## src/rtl/alu_operand_stage_if.sv

```systemverilog
// Operand data port for alu_operand_stage: word plus valid/ready handshake.
// Upstream drives the master side; the stage is the slave.
interface alu_operand_stage_if #(
  parameter int DATA_WIDTH = 16
);
  logic [DATA_WIDTH-1:0] din;
  logic                  din_valid;
  logic                  din_ready;

  modport master (
    output din,
    output din_valid,
    input  din_ready
  );

  modport slave (
    input  din,
    input  din_valid,
    output din_ready
  );
endinterface

```

## src/rtl/alu_operand_stage.sv

```systemverilog
// Sequential operand fetch / result capture around a combinational 16-bit ALU.
// Define ALU_STAGE_DIVZERO_EN to saturate divide-by-zero and raise div_err.
module alu_operand_stage #(
  parameter int DATA_WIDTH = 16
) (
  input  logic                  clk,
  input  logic                  rst_n,
  input  logic                  start,
  input  logic [2:0]            oc_in,
  alu_operand_stage_if.slave    dport,
  output logic [2:0]            alu_oc,
  output logic [DATA_WIDTH-1:0] alu_a,
  output logic [DATA_WIDTH-1:0] alu_b,
  input  logic [DATA_WIDTH-1:0] alu_f,
  output logic [DATA_WIDTH-1:0] result,
  output logic                  zero,
  output logic                  neg,
  output logic                  busy,
  output logic                  done,
  output logic                  div_err
);

  localparam logic [2:0] OC_DIV = 3'b011;
  localparam logic [2:0] OC_NOT = 3'b100;

  typedef enum logic [2:0] {
    IDLE,
    LOAD_A,
    LOAD_B,
    EXEC,
    DONE
  } state_t;

  state_t                state_q, state_d;
  logic [2:0]            oc_q, oc_d;
  logic [DATA_WIDTH-1:0] a_q, a_d;
  logic [DATA_WIDTH-1:0] b_q, b_d;
  logic [DATA_WIDTH-1:0] res_q, res_d;
  logic                  zero_q, zero_d;
  logic                  neg_q, neg_d;
`ifdef ALU_STAGE_DIVZERO_EN
  logic                  dz_q, dz_d;
`endif

  always_comb begin
    state_d = state_q;
    oc_d    = oc_q;
    a_d     = a_q;
    b_d     = b_q;
    res_d   = res_q;
    zero_d  = zero_q;
    neg_d   = neg_q;
`ifdef ALU_STAGE_DIVZERO_EN
    dz_d    = dz_q;
`endif
    unique case (state_q)
      IDLE: begin
        if (start) begin
          oc_d    = oc_in;
          state_d = LOAD_A;
`ifdef ALU_STAGE_DIVZERO_EN
          dz_d    = 1'b0;
`endif
        end
      end
      LOAD_A: begin
        if (dport.din_valid) begin
          a_d     = dport.din;
          state_d = (oc_q == OC_NOT) ? EXEC : LOAD_B;
        end
      end
      LOAD_B: begin
        if (dport.din_valid) begin
          b_d     = dport.din;
          state_d = EXEC;
        end
      end
      EXEC: begin
        res_d   = alu_f;
        zero_d  = (alu_f == '0);
        neg_d   = alu_f[DATA_WIDTH-1];
`ifdef ALU_STAGE_DIVZERO_EN
        // Saturate instead of trusting the ALU's divide-by-zero output
        if (oc_q == OC_DIV && b_q == '0) begin
          res_d  = '1;
          zero_d = 1'b0;
          neg_d  = 1'b1;
          dz_d   = 1'b1;
        end
`endif
        state_d = DONE;
      end
      DONE: begin
        state_d = IDLE;
      end
      default: begin
        state_d = IDLE;
      end
    endcase
  end

  always_ff @(posedge clk or negedge rst_n) begin
    if (!rst_n) begin
      state_q <= IDLE;
      oc_q    <= '0;
      a_q     <= '0;
      b_q     <= '0;
      res_q   <= '0;
      zero_q  <= 1'b0;
      neg_q   <= 1'b0;
    end else begin
      state_q <= state_d;
      oc_q    <= oc_d;
      a_q     <= a_d;
      b_q     <= b_d;
      res_q   <= res_d;
      zero_q  <= zero_d;
      neg_q   <= neg_d;
    end
  end

`ifdef ALU_STAGE_DIVZERO_EN
  always_ff @(posedge clk or negedge rst_n) begin
    if (!rst_n) begin
      dz_q <= 1'b0;
    end else begin
      dz_q <= dz_d;
    end
  end

  assign div_err = dz_q;
`else
  assign div_err = 1'b0;
`endif

  assign dport.din_ready = (state_q == LOAD_A) || (state_q == LOAD_B);
  assign busy    = (state_q != IDLE);
  assign done    = (state_q == DONE);
  assign alu_oc  = oc_q;
  assign alu_a   = a_q;
  assign alu_b   = b_q;
  assign result  = res_q;
  assign zero    = zero_q;
  assign neg     = neg_q;

endmodule

```

## src/flat_wrapper.sv

```systemverilog
// flat-port wrapper written by rule: the top's interface ports become plain ports
module alu_operand_stage_flat 
#(
  parameter int DATA_WIDTH = 16
)
  (clk, rst_n, start, oc_in, alu_oc, alu_a, alu_b, alu_f, result, zero, neg, busy, done, div_err, dport_din, dport_din_valid, dport_din_ready);
  alu_operand_stage_if #(.DATA_WIDTH(DATA_WIDTH)) dport_i ();
  input  logic clk;
  input  logic rst_n;
  input  logic start;
  input  logic [2:0] oc_in;
  output logic [2:0] alu_oc;
  output logic [DATA_WIDTH-1:0] alu_a;
  output logic [DATA_WIDTH-1:0] alu_b;
  input  logic [DATA_WIDTH-1:0] alu_f;
  output logic [DATA_WIDTH-1:0] result;
  output logic zero;
  output logic neg;
  output logic busy;
  output logic done;
  output logic div_err;
  input wire logic [$bits(dport_i.din)-1:0] dport_din;
  input wire logic [$bits(dport_i.din_valid)-1:0] dport_din_valid;
  output wire logic [$bits(dport_i.din_ready)-1:0] dport_din_ready;
  assign dport_i.din = dport_din;
  assign dport_i.din_valid = dport_din_valid;
  assign dport_din_ready = dport_i.din_ready;
  alu_operand_stage #(.DATA_WIDTH(DATA_WIDTH)) u_core (.clk(clk), .rst_n(rst_n), .start(start), .oc_in(oc_in), .dport(dport_i), .alu_oc(alu_oc), .alu_a(alu_a), .alu_b(alu_b), .alu_f(alu_f), .result(result), .zero(zero), .neg(neg), .busy(busy), .done(done), .div_err(div_err));
endmodule
```

## config.mk

```make
export PLATFORM = ihp-sg13g2
export DESIGN_NAME = alu_operand_stage_flat
export DESIGN_NICKNAME = d
export VERILOG_FILES = /design/src/rtl/alu_operand_stage_if.sv /design/src/rtl/alu_operand_stage.sv /design/src/flat_wrapper.sv
export SDC_FILE = /design/constraint.sdc
export NUM_CORES = 1
export LEC_CHECK = 0
export BUFFER_PORTS_ARGS = -buffer_cell sg13g2_buf_2
export CORE_MARGIN = 22
export CORE_UTILIZATION = 32
export DETAILED_ROUTE_END_ITERATION = 8
export MAX_ROUTING_LAYER = Metal4
export PLACE_DENSITY = 0.64
export SYNTH_ARGS = -nofsm -noshare
export SYNTH_HDL_FRONTEND = slang
export SYNTH_SLANG_ARGS = --single-unit
```

## constraint.sdc

```tcl
create_clock -name clk -period 2.44 [get_ports clk]
set_input_delay 0.244 -clock clk [delete_from_list [all_inputs] [get_ports clk]]
set_output_delay 0.244 -clock clk [all_outputs]
set_load 0.05 [all_outputs]
```

==> results_dict.tcl, run 1 <==
set metrics [dict create \
    die_area_mm2 0.02448 \
    postCtsSetupBuffers 0 \
    rrSetupSlack_ps 1110 \
    drc 0 \
    clock_path_buffers 2 \
    syn2layout_area_growth_pct 23.72 \
    final_antenna_net_count 0 \
    netlist_area_mm2 0.004046 \
    cts_htree_levels 3 \
    power.density_mw_per_mm2 789.0 \
    cts_root_buf "buf_4" \
    vias 1392 \
    end_kind "flip-flop" \
    syn-instance-count 142 \
    rsz0062_at_grt "no" \
    cts_buffers 9 \
    status "complete, no violations" \
    post-route-util_pct 40.66 \
    cts.clk_slew.worst_paths_ps 50 \
    dp_hpwl_mm 6.713 \
    ys.flop_type "dfrbpq_1" \
    crit_type "reg2reg" \
    syn_avg_cell_area_um2 28.49 \
    fin_skew_ps 2.788 \
    whs_path_depth 2 \
    yosys_warnings 1 \
    drv_fanout 0 \
    grt_usage_pct 6.358 \
    critPathLaunch "u_core.state_q[1]" \
    dr.first_iter.drc_count 36 \
    die-height_um 156.4 \
    io_buffers 94 \
    dp_slack_ps 1113 \
    antennaDiodeCount 0 \
    crit_fanout 8 \
    taps 0 \
    overflow 0 \
    synth_common_cells "dfrbpq_1 (55), mux2_1 (45), mux2_2 (7), nor4_1 (5), nor2_1 (4)" \
    critPathArrivalTime_ps 1450 \
    cts_tree "done" \
    fill_cells 746 \
    drt_pass1_iterations 4 \
    wl_per_cell_um 32.25 \
    yosysTopAreaCell "dfrbpq_1" \
    first_global_vias 1684 \
    grt_first_pass_wirelength_mm 11.66 \
    slew_headroom_pct 85.93 \
    coreArea_mm2 0.01231 \
    finalPower_w 0.003950 \
    p_leak_nw 487.1 \
    hp-class "in2reg" \
    fin_crit_ps 1329 \
    place_congestion 0.7132 \
    fin_tns_setup_ps 0 \
    setup_viol 0 \
    timing.rr.start "u_core.state_q[1]" \
    drv_cap 0 \
    die_w_um 156.4 \
    ys_types 23 \
    grt_start_max_net_pins 9 \
    synth-seq-area-share_pct 66.59 \
    cts_sinks 55 \
    fmax_mhz 752.4 \
    multi_input_area_mm2 0.001201 \
    synthesis.nets 181 \
    synth-seq-cells 55 \
    seq_area_mm2 0.002694 \
    hold_viol_final 0 \
    final_area_mm2 0.005006 \
    cts.repair.resized 0 \
    start_util_pct 32.86 \
    cts-hold-fix-buffers 0 \
    period_share_pct 54.47 \
    cp_data_required_time_ps 2560 \
    clk_latency_ps 230 \
    setup_slack_ps 1111 \
    dpl_cell_area_mm2 0.004870 \
    antenna_found_initial 0 \
    ff2ff_path_depth 4 \
    netlist.area_leader.share_pct 66.59 \
    timing.rr.end "u_core.result[4]" \
    final_nets 292 \
    slew_viol_final 0 \
    avgViaCountPerCell 5.524 \
    routed_wl_mm 8.127 \
    synth.most_common_cell "dfrbpq_1" \
    drive_gt1_share_pct 44.44 \
    ios 96 \
    cp-start-kind "flip-flop" \
    synth_area_leaders "dfrbpq_1 (67%), mux2_1 (20%), mux2_2 (3.5%)" \
    rows 29 \
    worst_pin_slew_ps 352.8 \
    ir_drop_uv 4217 \
    crit_path_end "u_core.result[4]" \
]
==> layer usage <==
metal	part of all wire, %	vias up	track usage, %	routed length (um)
Metal5	0	-	-	0
Metal4	0	0	0	0
Metal3	57	0	9.262	4652
Metal2	43	628	8.895	3474
Metal1	-	764	-	-
==> placed cells by master, fill, tap and decap left out, types with 2 or more instances in the layout <==
cell	count
mux2_2	7
dfrbpq_1	55
mux2_1	45
nor2_1	4
buf_2	94
nor2b_1	2
nor4_1	5
nand3b_1	3
buf_4	9
buf_1	15
inv_1	2
==> layout make-up <==
cell class | instances | area share (%)
sequential | 55 | 53.82
multi-input combinational | 76 | 23.99
timing repair buffer | 109 | 19.21
clock buffer | 9 | 2.610
tie | 1 | 0.1450
clock inverter | 1 | 0.1087
inverter | 1 | 0.1087
==> kinds of logic (layout without fill, tap and decap cells) <==
logic type,after synthesis,count (layout),share of synthesized area [%]
buffers and inverters,10,120,3.543
other,1,1,0.1794
AOI/OAI and AO/OA,2,2,0.4484
xor gates and xnor gates,1,1,0.3587
muxes,52,52,23.63
DFF,55,55,66.59
and+or+nand+nor,21,21,5.247
==> critical path: stages (launching register included) <==
cell	delay, ps
dfrbpq_1	280
nand3b_1	360
buf_1	210
buf_1	200
mux2_1	170
==> flip-flops by register name (all words and copies together), names as in the netlist <==
| signal | flops |
|---|---|
| u_core.alu_a | 16 |
| u_core.alu_b | 16 |
| u_core.result | 16 |
| u_core.alu_oc | 3 |
| u_core.state_q | 3 |
| u_core.zero | 1 |
==> worst min path at each step <==
stage / startpoint / endpoint
6_report: oc_in[2] / u_core.alu_oc[2]
5_1_grt: oc_in[1] / u_core.alu_oc[1]
4_1_cts: oc_in[2] / u_core.alu_oc[2]
3_5_place_dp: u_core.zero / u_core.zero
3_3_place_gp: u_core.zero / u_core.zero
2_1_floorplan: u_core.state_q[2] / u_core.state_q[1]
==> where the power goes <==
part           switching (W)  total [W]  internal (W)
logic                0.00105    0.00165      0.000599
registers           0.000157    0.00198       0.00183
clock network       0.000178   0.000316      0.000137
==> stage by stage <==
step / hold WS (ps) / cells
final: 197.4 / 252
after global routing: 174.1 / 252
after CTS: 183.8 / 252
after detailed placement: 294.4 / 242
after global placement: 290.1 / 242
after floorplan: 315.2 / 142
(Power assumes the default switching activity.)
==> inputs of run 2 (changes only) <==
Settings changed: ABC_AREA set to 1, PLACE_DENSITY 0.64 to 0.65.
Clock period 2.44 ns to 1.2 ns, I/O delays scaled along.
==> run 2 against run 1 <==
Clock skew rose by 3.4 ps. Global-route usage rose by 0.74 points. Via count rose by 28%. Die area rose by 2.3%. Critical path type is now reg2out. Highest routed layer is now Metal4.
==> results_dict.tcl, run 2 <==
set metrics [dict create \
    slew_viol_final 0 \
    syn-instance-count 227 \
    route.metal3.wl_mm 3.583 \
    wl_metal2_mm 5.274 \
    dp_hpwl_mm 7.486 \
    final_common_cell "buf_2" \
    drc 0 \
    fill_cells 842 \
    setup_viol 0 \
    drt_pass1_iterations 4 \
    hold_viol_final 0 \
    fin_crit_ps 1003 \
    synth.most_common_cell "dfrbpq_1" \
    cts_tree "done" \
    postCtsSetupBuffers 0 \
    vias 1784 \
    cts_root_buf "buf_4" \
    worst_pin_slew_ps 249.6 \
    start_util_pct 32.39 \
    crit_family "simple AND/OR/NAND/NOR gates" \
    synthesis.nets 266 \
    cts_htree_levels 3 \
    path_buf_inv 1 \
    cp-start-kind "flip-flop" \
    ys.flop_type "dfrbpq_1" \
    cts_sinks 55 \
    antennaDiodeCount 0 \
    slew_headroom_pct 90.04 \
    fin_tns_setup_ps 0 \
    clock_path_buffers 2 \
    clk_latency_ps 240 \
    wl_per_cell_um 26.00 \
    antenna_found_initial 0 \
    critPathMaxStageDelay_ps 230 \
    ios 96 \
    cts.clk_slew.worst_paths_ps 50 \
    top_layer "Metal4" \
    synth-seq-area-share_pct 64.48 \
    rows 30 \
    die_area_mm2 0.02505 \
    grt_first_pass_wirelength_mm 13.39 \
    crit_type "reg2out" \
    cts_buffers 9 \
    avgViaCountPerCell 5.171 \
    ir_drop_uv 15380 \
    netlist.area_leader.share_pct 64.48 \
    route.metal4.wl_um 111 \
    status "complete, no violations" \
    crit_fanout 6 \
    grt_start_max_net_pins 9 \
    syn2layout_area_growth_pct 24.75 \
    final_nets 385 \
    ys_types 17 \
    place_congestion 0.6664 \
    synth_common_cells "dfrbpq_1 (55), nand2_1 (53), o21ai_1 (41), inv_1 (30), nand3_1 (12)" \
    die-height_um 158.3 \
    cts.repair.resized 0 \
    cp_common_cell "nand2_1" \
    final_antenna_net_count 0 \
    die_w_um 158.3 \
    dp_slack_ps 188.8 \
    cts-hold-fix-buffers 0 \
    rsz0062_at_grt "no" \
    critPathArrivalTime_ps 880 \
    hp-class "in2reg" \
    routed_wl_mm 8.969 \
    taps 0 \
    drive_gt1_share_pct 32.17 \
    syn_avg_cell_area_um2 18.41 \
    synth-seq-cells 55 \
    io_buffers 94 \
    synth_area_leaders "dfrbpq_1 (64%), nand2_1 (9.2%), o21ai_1 (8.9%)" \
    fmax_mhz 997.0 \
    setup_slack_ps 197.0 \
    overflow 0 \
    fin_skew_ps 6.217 \
    dr.first_iter.drc_count 49 \
    netlist_area_mm2 0.004179 \
    drv_cap 0 \
    yosys_warnings 1 \
    first_global_vias 1968 \
    coreArea_mm2 0.01290 \
    period_share_pct 83.58 \
    power.density_mw_per_mm2 1459 \
    crit_path_top_delay_cell "dfrbpq_1" \
    drv_fanout 0 \
    end_kind "output port" \
    p_leak_nw 501.1 \
    layout_common_cells "buf_2 (99), dfrbpq_1 (55), nand2_1 (53), o21ai_1 (41), inv_1 (31)" \
    grt_usage_pct 7.097 \
    cp_data_required_time_ps 1080 \
    yosysTopAreaCell "dfrbpq_1" \
    cp_cell_sequence "nor2_2 > nand2_1 > nand2_1 > buf_2" \
]
## run 2: cell types whose count changed after synthesis, sizes merged, moves of 3 or more
cell | previous run | this run
nand2 | 2 | 53
mux2 | 52 | 9
o21ai | 1 | 41
inv | 1 | 30
nand3 | 0 | 12
nor2 | 4 | 9
nor4 | 5 | 0
buf | 9 | 13
nand3b | 3 | 0
## run 2: logic make-up after synthesis
| family | synth area share [%] |
|---|---|
| simple gates | 14.20 |
| flops | 64.48 |
| mux | 3.908 |
| buf+inv | 8.120 |
| compound gates | 9.119 |
| other cells | 0.1737 |
## run 2: path summary, 6_finish.rpt
check	cells after the start	end	slack (ps)	from
max reg2reg	5	u_core.alu_a[13]	200	u_core.state_q[1]
min in group asynchronous	1	u_core.result[9]	130	rst_n
min reg2reg	2	u_core.alu_a[9]	290	u_core.alu_a[9]
min	3	u_core.alu_b[14]	70	dport_din[14]
max	4	dport_din_ready	200	u_core.state_q[1]
max in group asynchronous	3	u_core.result[1]	740	rst_n
## run 2: worst reg2reg max path, delay by kind of cell (launching register included)
kind,cells,stage delay (ps)
buffers and inverters,2,310
flip-flops,1,230
AND/OR/NAND/NOR,2,210
AO/OA/AOI/OAI,1,110
## run 2: routing by layer
metal,GRT usage [%],vias to the layer above
Metal5,-,-
Metal3,7.300,19
Metal2,13.93,763
Metal1,-,1002
Metal4,0,0
## run 2: per-stage QoR
stage | instances | power (W) | hold slack (ps) | area [um^2] | util (%)
2_1_floorplan | 227 | 0.006089 | 217.0 | 4179 | -
3_3_place_gp | 335 | 0.007013 | 278.7 | 5077 | 39.35
3_5_place_dp | 335 | 0.007057 | 280.0 | 5077 | 39.35
4_1_cts | 345 | 0.007709 | 57.11 | 5213 | 40.41
5_1_grt | 345 | 0.008005 | 36.58 | 5213 | 40.41
6_report | 345 | 0.007608 | 73.08 | 5213 | 40.41
## run 2: final cells by class
type                            count  area [um^2]  share of cell area (%)
Clock inverter                      1        5.443                  0.1044
Tie cell                            1        7.258                  0.1392
Timing Repair Buffer              121         1074                   20.61
Clock buffer                        9        130.6                   2.506
Multi-Input combinational cell    128         1138                   21.82
Sequential cell                    55         2694                   51.69
Inverter                           30        163.3                   3.133
## run 2: report_power, final
group | total, W | internal, W | switching, W
combinational | 0.00303 | 0.000877 | 0.00215
sequential | 0.00393 | 0.00363 | 0.000294
clock | 0.000652 | 0.000279 | 0.000373
total | 0.00761 | 0.00479 | 0.00282
